## src/rtl/pool_result_collector.sv

```systemverilog
// -----------------------------------------------------------------------------
// pool_result_collector
//
// Collects pooled maxima from computation_core and streams them toward the
// feature-map writer. Each rising edge of flag_store samples max_number,
// saturates it from 2*bitwidth to bitwidth signed, and pushes it into a small
// FIFO. The FIFO head is presented on a valid/ready stream. Results are also
// counted per output frame, with a pulse when a frame completes and a sticky
// flag when a result had to be dropped because the FIFO was full.
//
// Optional build macro:
//   RESULT_RELU_EN  - negative saturated results are stored as 0.
//
// Parameters:
//   bitwidth   datapath width (input 2*bitwidth, output bitwidth)
//   DEPTH      FIFO entries, power of two, >= 2
//   FRAME_LEN  results per output frame, >= 2
//
// Ports:
//   clk         system clock, rising edge
//   reset       asynchronous active-high reset, clears all state
//   max_number  signed pooled result (2*bitwidth)
//   flag_store  result-available flag, one capture per 0->1 transition
//   out_data    signed saturated result at the FIFO head (0 when empty)
//   out_valid   FIFO non-empty
//   out_ready   downstream accepts out_data when out_valid & out_ready
//   full        FIFO holds DEPTH entries
//   frame_done  one-cycle pulse after the FRAME_LEN-th capture of a frame
//   overflow    sticky, a capture arrived while full with no pop
// -----------------------------------------------------------------------------
module pool_result_collector #(
    parameter int bitwidth  = 17,
    parameter int DEPTH     = 8,
    parameter int FRAME_LEN = 196
) (
    input  logic                         clk,
    input  logic                         reset,
    input  logic signed [2*bitwidth-1:0] max_number,
    input  logic                         flag_store,
    output logic signed [bitwidth-1:0]   out_data,
    output logic                         out_valid,
    input  logic                         out_ready,
    output logic                         full,
    output logic                         frame_done,
    output logic                         overflow
);

    localparam int AW = $clog2(DEPTH);
    localparam int CW = $clog2(DEPTH + 1);
    localparam int FW = $clog2(FRAME_LEN);

    // Representable range of the narrow result, expressed at input width
    localparam logic signed [2*bitwidth-1:0] SAT_HI =
        {{(bitwidth+1){1'b0}}, {(bitwidth-1){1'b1}}};
    localparam logic signed [2*bitwidth-1:0] SAT_LO =
        {{(bitwidth+1){1'b1}}, {(bitwidth-1){1'b0}}};
    localparam logic signed [bitwidth-1:0] OUT_HI = {1'b0, {(bitwidth-1){1'b1}}};
    localparam logic signed [bitwidth-1:0] OUT_LO = {1'b1, {(bitwidth-1){1'b0}}};

    // -------------------------------------------------------------------------
    // State
    // -------------------------------------------------------------------------
    logic                       flag_q;
    logic                       armed;
    logic signed [bitwidth-1:0] mem [DEPTH];
    logic [AW-1:0]              wr_ptr;
    logic [AW-1:0]              rd_ptr;
    logic [CW-1:0]              count;
    logic [FW-1:0]              frame_cnt;

    logic                       capture;
    logic                       pop;
    logic                       wr_en;
    logic                       frame_last;
    logic signed [bitwidth-1:0] sat_val;

    // -------------------------------------------------------------------------
    // Capture edge detect
    //
    // flag_q alone resets to 0, so a flag that is already high when reset
    // releases would look like a fresh rising edge on the first clock.
    // 'armed' holds off capture for that first cycle, letting flag_q pick up
    // the real level before any edge is recognised.
    // -------------------------------------------------------------------------
    assign capture = flag_store & ~flag_q & armed;

    // -------------------------------------------------------------------------
    // Saturation (and optional ReLU) of the captured value
    // -------------------------------------------------------------------------
    always_comb begin
        sat_val = max_number[bitwidth-1:0];
        if (max_number > SAT_HI)
            sat_val = OUT_HI;
        else if (max_number < SAT_LO)
            sat_val = OUT_LO;
`ifdef RESULT_RELU_EN
        if (sat_val[bitwidth-1])
            sat_val = '0;
`endif
    end

    // -------------------------------------------------------------------------
    // FIFO control
    //
    // When full, a simultaneous pop frees the head slot in the same edge; the
    // write lands on wr_ptr (== rd_ptr when full), which becomes the tail once
    // rd_ptr advances, so the new value drains last.
    // -------------------------------------------------------------------------
    assign out_valid  = (count != '0);
    assign full       = (count == CW'(DEPTH));
    assign pop        = out_valid & out_ready;
    assign wr_en      = capture & (~full | pop);
    assign frame_last = (frame_cnt == FW'(FRAME_LEN - 1));

    // Head entry straight from the registered array gives first-word-fall-
    // through; gated to 0 when empty so the idle bus is deterministic.
    assign out_data = out_valid ? mem[rd_ptr] : '0;

    always_ff @(posedge clk or posedge reset) begin
        if (reset) begin
            flag_q <= 1'b0;
            armed  <= 1'b0;
        end else begin
            flag_q <= flag_store;
            armed  <= 1'b1;
        end
    end

    always_ff @(posedge clk or posedge reset) begin
        if (reset) begin
            for (int i = 0; i < DEPTH; i++)
                mem[i] <= '0;
            wr_ptr <= '0;
            rd_ptr <= '0;
            count  <= '0;
        end else begin
            if (wr_en) begin
                mem[wr_ptr] <= sat_val;
                wr_ptr      <= wr_ptr + AW'(1);
            end
            if (pop)
                rd_ptr <= rd_ptr + AW'(1);
            case ({wr_en, pop})
                2'b10:   count <= count + CW'(1);
                2'b01:   count <= count - CW'(1);
                default: count <= count;
            endcase
        end
    end

    // -------------------------------------------------------------------------
    // Overflow: sticky. A dropped capture still counts toward the frame, since
    // the frame is defined by what computation_core produced, not by what fit.
    // -------------------------------------------------------------------------
    always_ff @(posedge clk or posedge reset) begin
        if (reset)
            overflow <= 1'b0;
        else if (capture && full && !pop)
            overflow <= 1'b1;
    end

    // -------------------------------------------------------------------------
    // Frame counter
    // -------------------------------------------------------------------------
    always_ff @(posedge clk or posedge reset) begin
        if (reset) begin
            frame_cnt  <= '0;
            frame_done <= 1'b0;
        end else begin
            frame_done <= capture & frame_last;
            if (capture)
                frame_cnt <= frame_last ? '0 : frame_cnt + FW'(1);
        end
    end

endmodule

```

## config.mk

```make
export PLATFORM = ihp-sg13g2
export DESIGN_NAME = pool_result_collector
export DESIGN_NICKNAME = d
export VERILOG_FILES = /design/src/rtl/pool_result_collector.sv
export SDC_FILE = /design/constraint.sdc
export NUM_CORES = 1
export LEC_CHECK = 0
export BUFFER_PORTS_ARGS = -buffer_cell sg13g2_buf_2
export CAP_MARGIN = 20
export CORE_MARGIN = 17
export CORE_UTILIZATION = 35
export DETAILED_ROUTE_END_ITERATION = 12
export HOLD_SLACK_MARGIN = 0.02
export PLACE_DENSITY = 0.64
export SYNTH_ARGS = -nofsm -noshare
export SYNTH_HDL_FRONTEND = slang
export SYNTH_SLANG_ARGS = --single-unit
```

## constraint.sdc

```tcl
create_clock -name clk -period 4.4 [get_ports clk]
set_input_delay 0.44 -clock clk [delete_from_list [all_inputs] [get_ports clk]]
set_output_delay 0.44 -clock clk [all_outputs]
set_load 0.05 [all_outputs]
```

==> results.env, run 1 <==
VIA_COUNT_OF_THE_FIRST_GLOBAL_ROUTING_PASS=5213
POWER_PER_CELL_AREA_nW_PER_UM2=372
RSZ0062_AT_GRT='false'
CTS.SINKS=158
DETAIL-ROUTE-ANTENNA-NETS=0
GPL.FINAL_WEIGHTED_CONGESTION=0.535
BUFFERS_ADDED_ON_PORTS=58
HPWL_MM=18.2
CTS_BUFFERS=49
SYNTH-WARNING-COUNT=1
DPL_CELL_AREA_SQ_UM=14300
TAPS=0
NUM-NETS-FINAL=719
DRT-TOTAL-WL_MM=25.2
SETUP.WORST_PATH.CLASS='reg -> out'
NUMBER_OF_PINS_EXCEEDING_THEIR_MAX_SLEW_LIMIT_IN_THE_FINAL_REPORT=0
POST_ROUTE_FRACTION_OF_THE_PERIOD_CONSUMED_BY_THE_CRITICAL_PATH=0.559
DESIGN_AREA_SQ_UM=15800
FLOORPLAN.INITIALDENSITY=0.358
YOSYS_REGISTER_BITS=158
ANTENNA_VIOLATIONS_BEFORE_REPAIR=0
VIA_COUNT=4724
SETUP_VIOL=0
FIRST_ITER_VIOLATIONS=259
MAXIMUM_BUFFER_DEPTH_OF_THE_CLOCK_TREE=3
DRV_FANOUT=1
FINALWORSTSETUPSLACK_NS=1.94
FIN_TNS_SETUP_NS=0
NUMBER_OF_PLACEMENT_ROWS=52
PART_OF_THE_TOTAL_POWER_DISSIPATED_IN_COMBINATIONAL_LOGIC=0.242
CP.REQUIRED_NS=3.96
POWER_SWITCHING_mW=1.33
GRT_FIRST_PASS_WIRELENGTH_MM=39.1
RESIDUAL_DRC=0
TIMING.CRITICAL_PATH.TO_TYPE='primary output'
SEQUENTIALPOWERSHARE=0.493
WIRE_PER_INST_MICRONS=37.0
AREA.GROWTH.SYNTH_TO_FINAL_PCT=12.4
FMAXACHIEVABLE_GHz=0.406
FAILED_CHECKS='max-fanout violations'
MOST_COMMON_LIBRARY_CELL_IN_THE_LAYOUT_IGNORING_FILL_AND_TAPS='dfrbpq_1'
CTSROOTBUFFERMASTER='buf_8'
SLEW_HEADROOM=0.704
SYNTH_TOP_CELLS_BY_AREA='dfrbpq_1 55%, mux2_1 17%, mux4_1 9.2%'
YOSYS.AREA.TOP_TYPE_SHARE=0.551
POST-CTS-SETUP-BUFFERS=0
POST_CTS_RESIZE_COUNT=0
CTS_HTREE_LEVELS=5
CLKTRANSATPATHREGS_NS=0.03
INTERNAL_POWER_mW=4.54
SYNTHESIS.INSTANCES=551
LEAKAGEPOWER_nW=1590
SWSHARE=0.226
CLK-INSERTION-DELAY-LATE_NS=0.37
LARGEST_AREA_CONTRIBUTOR_IN_THE_SYNTHESIZED_NETLIST='dfrbpq_1'
GRT.TOTAL_USAGE=0.0624
PLACEABLECOREAREA_SQ_UM=39200
PATH_MAX_FANOUT=8
DIE_H_MICRONS=234
TRITONCTS='done'
CLOCK-SKEW-FINAL_NS=0.00366
NUMBER_OF_PORTS_PLACED_ON_THE_DIE_BOUNDARY=59
VIA_PER_INST=6.94
PWR-SHARE-CLK=0.265
POST_SYNTHESIS_SEQUENTIAL_AREA_RATIO=0.551
PATH_CELLS='buf_1 > buf_1 > mux4_1 > nand2_1 > a21oi_1 > buf_2'
CRITICAL-PATH-SLOWEST-CELL='buf_1'
YOSYSUNIQUECELLTYPES=33
FLOORPLAN.DIE_AREA_SQ_UM=54900
AVGSYNTHCELLAREA_SQ_UM=25.5
POST_SYNTH_INSTANCE_AREA_SQ_UM=14000
PLACEMENT.SETUP.WORST_SLACK_NS=2.28
MAPPEDNETLISTNETS=589
GR-TOTAL-OVERFLOW=0
DRIVE_ABOVE_1_SHARE=0.198
WORST_EP_ARRIVAL_TIME_NS=2.02
GRT_START_MAX_NET_PINS=17
TIMING.CRITICAL_PATH.FROM_TYPE='flip-flop'
HOLD_PATH_CLASS='in -> reg'
NUMBER_OF_OPTIMIZATION_ITERATIONS_IN_THE_FIRST_DETAILED_ROUTE_PASS=5
DIE_X_MICRONS=234
NUMBER_OF_HOLD_SLACK_VIOLATIONS_IN_THE_FINAL_TIMING_REPORT=0
CAP_VIOLATIONS=0
CRITICAL_PATH.MAX_STAGE_DELAY_NS=0.43
WORST_PATH_MOST_REPEATED_CELL='buf_1'
FINAL_CELL_MIX='158 x dfrbpq_1, 130 x mux2_1, 64 x buf_1'
ANTENNA_CELLS=0
VDD_DROP_MAX_mV=3.22
CTS_HOLD_BUFFERS=0
WORST_PIN_SLEW_NS=0.742
TIMING.FINAL.CRIT_PERIOD_NS=2.46
OUTCOME='finished, violations left'
==> final timing paths <==
check	startpoint	endpoint	slack, ns	cells past startpoint
max	rd_ptr[0]$_DFFE_PP0P_	out_data[10]	1.94	6
min	flag_store	flag_q$_DFF_PP0_	0.17	1
max reg2reg	count[2]$_DFFE_PP0P_	mem[78]$_DFFE_PP0P_	2.55	7
min reg2reg	frame_cnt[1]$_DFFE_PP0P_	frame_cnt[1]$_DFFE_PP0P_	0.28	1
max in group asynchronous	reset	mem[71]$_DFFE_PP0P_	2.75	7
min in group asynchronous	reset	mem[110]$_DFFE_PP0P_	0.34	2
==> power by group through the flow <==
stage | Clock, mW | Combinational [mW] | Sequential, mW
after floorplan | 0 | 1.22 | 2.82
after CTS | 1.56 | 1.44 | 2.90
after global routing | 1.63 | 1.52 | 2.94
final | 1.56 | 1.42 | 2.90
after global placement | 0 | 1.41 | 2.89
after detailed placement | 0 | 1.43 | 2.91
==> sequential cells by signal, indices dropped and copies added, names as in the netlist <==
signal	count
overflow	1
rd_ptr	3
mem	136
wr_ptr	3
frame_done	1
count	4
flag_q	1
armed	1
frame_cnt	8
==> cell type report <==
cell class / instances / area, sq um
clock inverters: 2 / 10.9
repair buffers: 122 / 991
fillers: 2269 / 23500
inverters: 24 / 131
multi-input cells: 325 / 5390
clock buffers: 49 / 1500
flip-flops and latches: 158 / 7740
tie cells: 1 / 7.26
==> worst max-delay path, delay by kind of cell (launching register included) <==
| kind | cells | cell delay [ns] |
|---|---|---|
| AOI/OAI and AO/OA | 1 | 0.08 |
| buffers and inverters | 3 | 0.94 |
| DFF | 1 | 0.25 |
| muxes | 1 | 0.33 |
| and+or+nand+nor | 1 | 0.05 |
==> metal layers <==
layer / global-route usage / vias up / share of wire / routed length, microns
Metal1: - / 2393 / - / -
Metal2: 0.161 / 2252 / 0.55 / 13900
Metal3: 0.0957 / 75 / 0.44 / 11000
Metal4: 0 / 4 / 0.013 / 333
Metal5: 0 / - / 0.00063 / 16
==> cell usage after synthesis <==
library cell and number:
dfrbpq_1 158, mux2_1 130, mux4_1 34, nand2_1 27, inv_1 24, a21oi_1 21
nand2b_1 20, buf_8 19, a21oi_2 16, buf_1 13, nand3_1 10, xnor2_1 9
nor2_1 8, mux2_2 7, nor4_1 6, buf_2 5, nand4_1 5, o21ai_1 5
xor2_1 5, nor3_1 4, buf_16 3, buf_4 3, nand3b_1 3, nor3_2 3
and2_1 2, and3_1 2, and4_1 2, or3_1 2, a21o_1 1, nand2b_2 1
nor2b_1 1, nor4_2 1, tiehi 1
==> cells by family after synthesis <==
| family | after synthesis | share of synthesized area |
|---|---|---|
| xor+xnor | 14 | 0.0145 |
| mux | 171 | 0.270 |
| compound gates | 43 | 0.0343 |
| simple gates | 97 | 0.0650 |
| other cells | 1 | 0.000517 |
| buf+inv | 67 | 0.0640 |
| flops | 158 | 0.551 |
==> through the flow <==
stage,std cells,utilization,total power [mW],hold slack [ns]
after floorplan,551,-,4.04,0.256
after global placement,630,0.363,4.30,0.268
after detailed placement,630,0.363,4.35,0.275
after CTS,681,0.402,5.91,0.147
after global routing,681,0.402,6.09,0.137
final,681,0.402,5.88,0.166
Note: power is estimated with default switching activity, not from simulation.
==> run 2: changes to the inputs <==
clock period = 2.46 ns   (was 4.4 ns; I/O delays follow)
==> run 2 against run 1 <==
Against the previous run:
- setup slack lost 1.5 ns
- power grew 79%
- utilization grew 0.15 points
- the run still ends with max-fanout violations unresolved
- final area grew 0.38%
- highest routed layer is now Metal4
- die area is the same
- wire length shrank 0.35%
- clock skew is essentially flat
- final cell count grew 0.88%
- largest cell class unchanged
- non-clock buffer count grew 6
- clock-buffer cell count is the same
==> results.env, run 2 (same netlist as run 1, synthesis figures left out) <==
CTS_HTREE_LEVELS=5  # unchanged
VIA_PER_INST=6.88  # was 6.94
FINAL_CELL_MIX='158 x dfrbpq_1, 130 x mux2_1, 66 x buf_1'  # was 158 x dfrbpq_1, 130 x mux2_1, 64 x buf_1
HOLD_PATH_CLASS='in -> reg'  # unchanged
PATH_MAX_FANOUT=8  # unchanged
MULTI_INPUT_COMB_AREA_SQ_UM=5390  # unchanged
ANTENNA_VIOLATIONS_BEFORE_REPAIR=0  # unchanged
FLOORPLAN.DIE_AREA_SQ_UM=54900  # unchanged
TOP_REGS='mem: 136 flops, frame_cnt: 8 flops, count: 4 flops'  # unchanged
PART_OF_THE_TOTAL_POWER_DISSIPATED_IN_COMBINATIONAL_LOGIC=0.243  # was 0.242
NUMBER_OF_PLACEMENT_ROWS=52  # unchanged
NUMBER_OF_OPTIMIZATION_ITERATIONS_IN_THE_FIRST_DETAILED_ROUTE_PASS=4  # was 5
NUMBER_OF_PINS_EXCEEDING_THEIR_MAX_SLEW_LIMIT_IN_THE_FINAL_REPORT=0  # unchanged
POST-CTS-SETUP-BUFFERS=0  # unchanged
MAXIMUM_BUFFER_DEPTH_OF_THE_CLOCK_TREE=3  # unchanged
MOST_COMMON_LIBRARY_CELL_IN_THE_LAYOUT_IGNORING_FILL_AND_TAPS='dfrbpq_1'  # unchanged
ANTENNA_CELLS=0  # unchanged
FIRST_ITER_VIOLATIONS=239  # was 259
DIE_H_MICRONS=234  # unchanged
SLEW_HEADROOM=0.734  # was 0.704
CTSROOTBUFFERMASTER='buf_8'  # unchanged
CLK-INSERTION-DELAY-LATE_NS=0.37  # about the same
DRT-TOTAL-WL_MM=25.1  # was 25.2 mm
SEQUENTIALPOWERSHARE=0.493  # about the same
VDD_DROP_MAX_mV=6.56  # was 3.22 mV
HPWL_MM=18.1  # was 18.2 mm
FIN_TNS_SETUP_NS=0  # unchanged
POST_CTS_RESIZE_COUNT=0  # unchanged
NUM-NETS-FINAL=725  # was 719
SETUP.WORST_PATH.CLASS='reg -> out'  # unchanged
POWER_SWITCHING_mW=2.38  # was 1.33 mW
FINALHOLDWORSTSLACK_NS=0.115  # was 0.166 ns
GRT_FIRST_PASS_WIRELENGTH_MM=39.0  # was 39.1 mm
GRT_START_MAX_NET_PINS=17  # unchanged
TIMING.CRITICAL_PATH.FROM_TYPE='flip-flop'  # unchanged
FMAXACHIEVABLE_GHz=0.493
VIA_COUNT=4727  # was 4724
WIRE_PER_INST_MICRONS=36.6  # was 37.0 microns
DIE_X_MICRONS=234  # unchanged
NUMBER_OF_PORTS_PLACED_ON_THE_DIE_BOUNDARY=59  # unchanged
FAILED_CHECKS='max-fanout violations'  # unchanged
DRV_FANOUT=1  # unchanged
LEAKAGEPOWER_nW=1580  # was 1590 nW
POWER_PER_CELL_AREA_nW_PER_UM2=664  # was 372 nW/um^2
RSZ0062_AT_GRT='false'  # unchanged
TRITONCTS='done'  # unchanged
CTS.SINKS=158  # unchanged
SWSHARE=0.226  # about the same
BUFFERS_ADDED_ON_PORTS=58  # unchanged
CAP_VIOLATIONS=0  # unchanged
TAPS=0  # unchanged
CTS_HOLD_BUFFERS=1  # was 0
PLACEABLECOREAREA_SQ_UM=39200  # unchanged
FILLERS=2281  # was 2269
CTS_BUFFERS=49  # unchanged
TIMING.CRITICAL_PATH.TO_TYPE='primary output'  # unchanged
DETAIL-ROUTE-ANTENNA-NETS=0  # unchanged
POST_ROUTE_FRACTION_OF_THE_PERIOD_CONSUMED_BY_THE_CRITICAL_PATH=0.825
WORST_EP_ARRIVAL_TIME_NS=1.78  # was 2.02 ns
INTERNAL_POWER_mW=8.13  # was 4.54 mW
TIMING.FINAL.CRIT_PERIOD_NS=2.03
AREA.GROWTH.SYNTH_TO_FINAL_PCT=12.8  # was 12.4%
GR-TOTAL-OVERFLOW=0  # unchanged
GRT.TOTAL_USAGE=0.0623  # was 0.0624
RESIDUAL_DRC=0  # unchanged
CP.REQUIRED_NS=2.21  # was 3.96 ns
PWR-SHARE-CLK=0.264  # was 0.265
FINALPOWER_mW=10.5  # was 5.88 mW
WORST_PIN_SLEW_NS=0.666  # was 0.742 ns
FLOORPLAN.INITIALDENSITY=0.358  # unchanged
OUTCOME='finished, violations left'  # unchanged
LAYOUT.AREA.SEQ_SQ_UM=7740  # unchanged
LARGEST_REGISTER_FF_COUNT=136  # unchanged
CLKTRANSATPATHREGS_NS=0.03  # about the same
CLOCK-SKEW-FINAL_NS=0.00410  # was 0.00366 ns
GPL.FINAL_WEIGHTED_CONGESTION=0.544  # was 0.535
REGMOSTFLOPS='mem'  # unchanged
DRIVE_ABOVE_1_SHARE=0.202  # was 0.198
SETUP_VIOL=0  # unchanged
VIA_COUNT_OF_THE_FIRST_GLOBAL_ROUTING_PASS=5201  # was 5213
NUMBER_OF_HOLD_SLACK_VIOLATIONS_IN_THE_FINAL_TIMING_REPORT=0  # unchanged
run 2: cell count changes in the layout (fill, tap and decap cells not counted):
cell,previous run,this run
buf_2,58,61
buf_1,64,66
dlygate4sd3_1,0,1
inv_1,26,25
inv_2,0,1
run 2: layout make-up:
class | count | area share
Inverter | 24 | 0.00836
Clock inverter | 2 | 0.000688
Sequential cell | 158 | 0.489
Multi-Input combinational cell | 325 | 0.340
Clock buffer | 49 | 0.0950
Tie cell | 1 | 0.000458
Timing Repair Buffer | 128 | 0.0662
run 2: path summary, 6_finish.rpt:
path,to,slack [ns],start,cells past startpoint
max,out_data[7],0.43,count[0]$_DFFE_PP0P_,4
min,count[0]$_DFFE_PP0P_,0.12,out_ready,3
max reg2reg,count[0]$_DFFE_PP0P_,0.84,count[0]$_DFFE_PP0P_,5
min reg2reg,frame_cnt[1]$_DFFE_PP0P_,0.29,frame_cnt[1]$_DFFE_PP0P_,1
max in group asynchronous,mem[121]$_DFFE_PP0P_,1.52,reset,5
min in group asynchronous,mem[110]$_DFFE_PP0P_,0.36,reset,3
run 2: metrics by stage:
step	std cells	util	setup slack [ns]	instance area, sq um
detailed placement	635	0.364	0.743	14300
CTS	687	0.403	0.368	15800
floorplan	551	-	0.635	14000
finish	687	0.403	0.431	15800
global route	687	0.403	0.266	15800
global placement	635	0.364	0.734	14300
run 2: per-layer routing:
layer   track usage  wire [microns]
Metal5            0               0
Metal4            0             232
Metal3       0.0995           11300
Metal2        0.155           13600
run 2: critical path, cell delays in order, from the launching register on:
cell      delay, ns
dfrbpq_1       0.25
nor4_1         0.59
buf_2          0.32
a21oi_1        0.10
buf_2          0.17
run 2: power groups by stage:
stage,Sequential [mW],Clock (mW),Combinational (mW)
floorplan,5.02,0,2.19
global placement,5.17,0,2.53
detailed placement,5.21,0,2.57
CTS,5.18,2.80,2.59
global route,5.26,2.92,2.74
finish,5.18,2.78,2.56
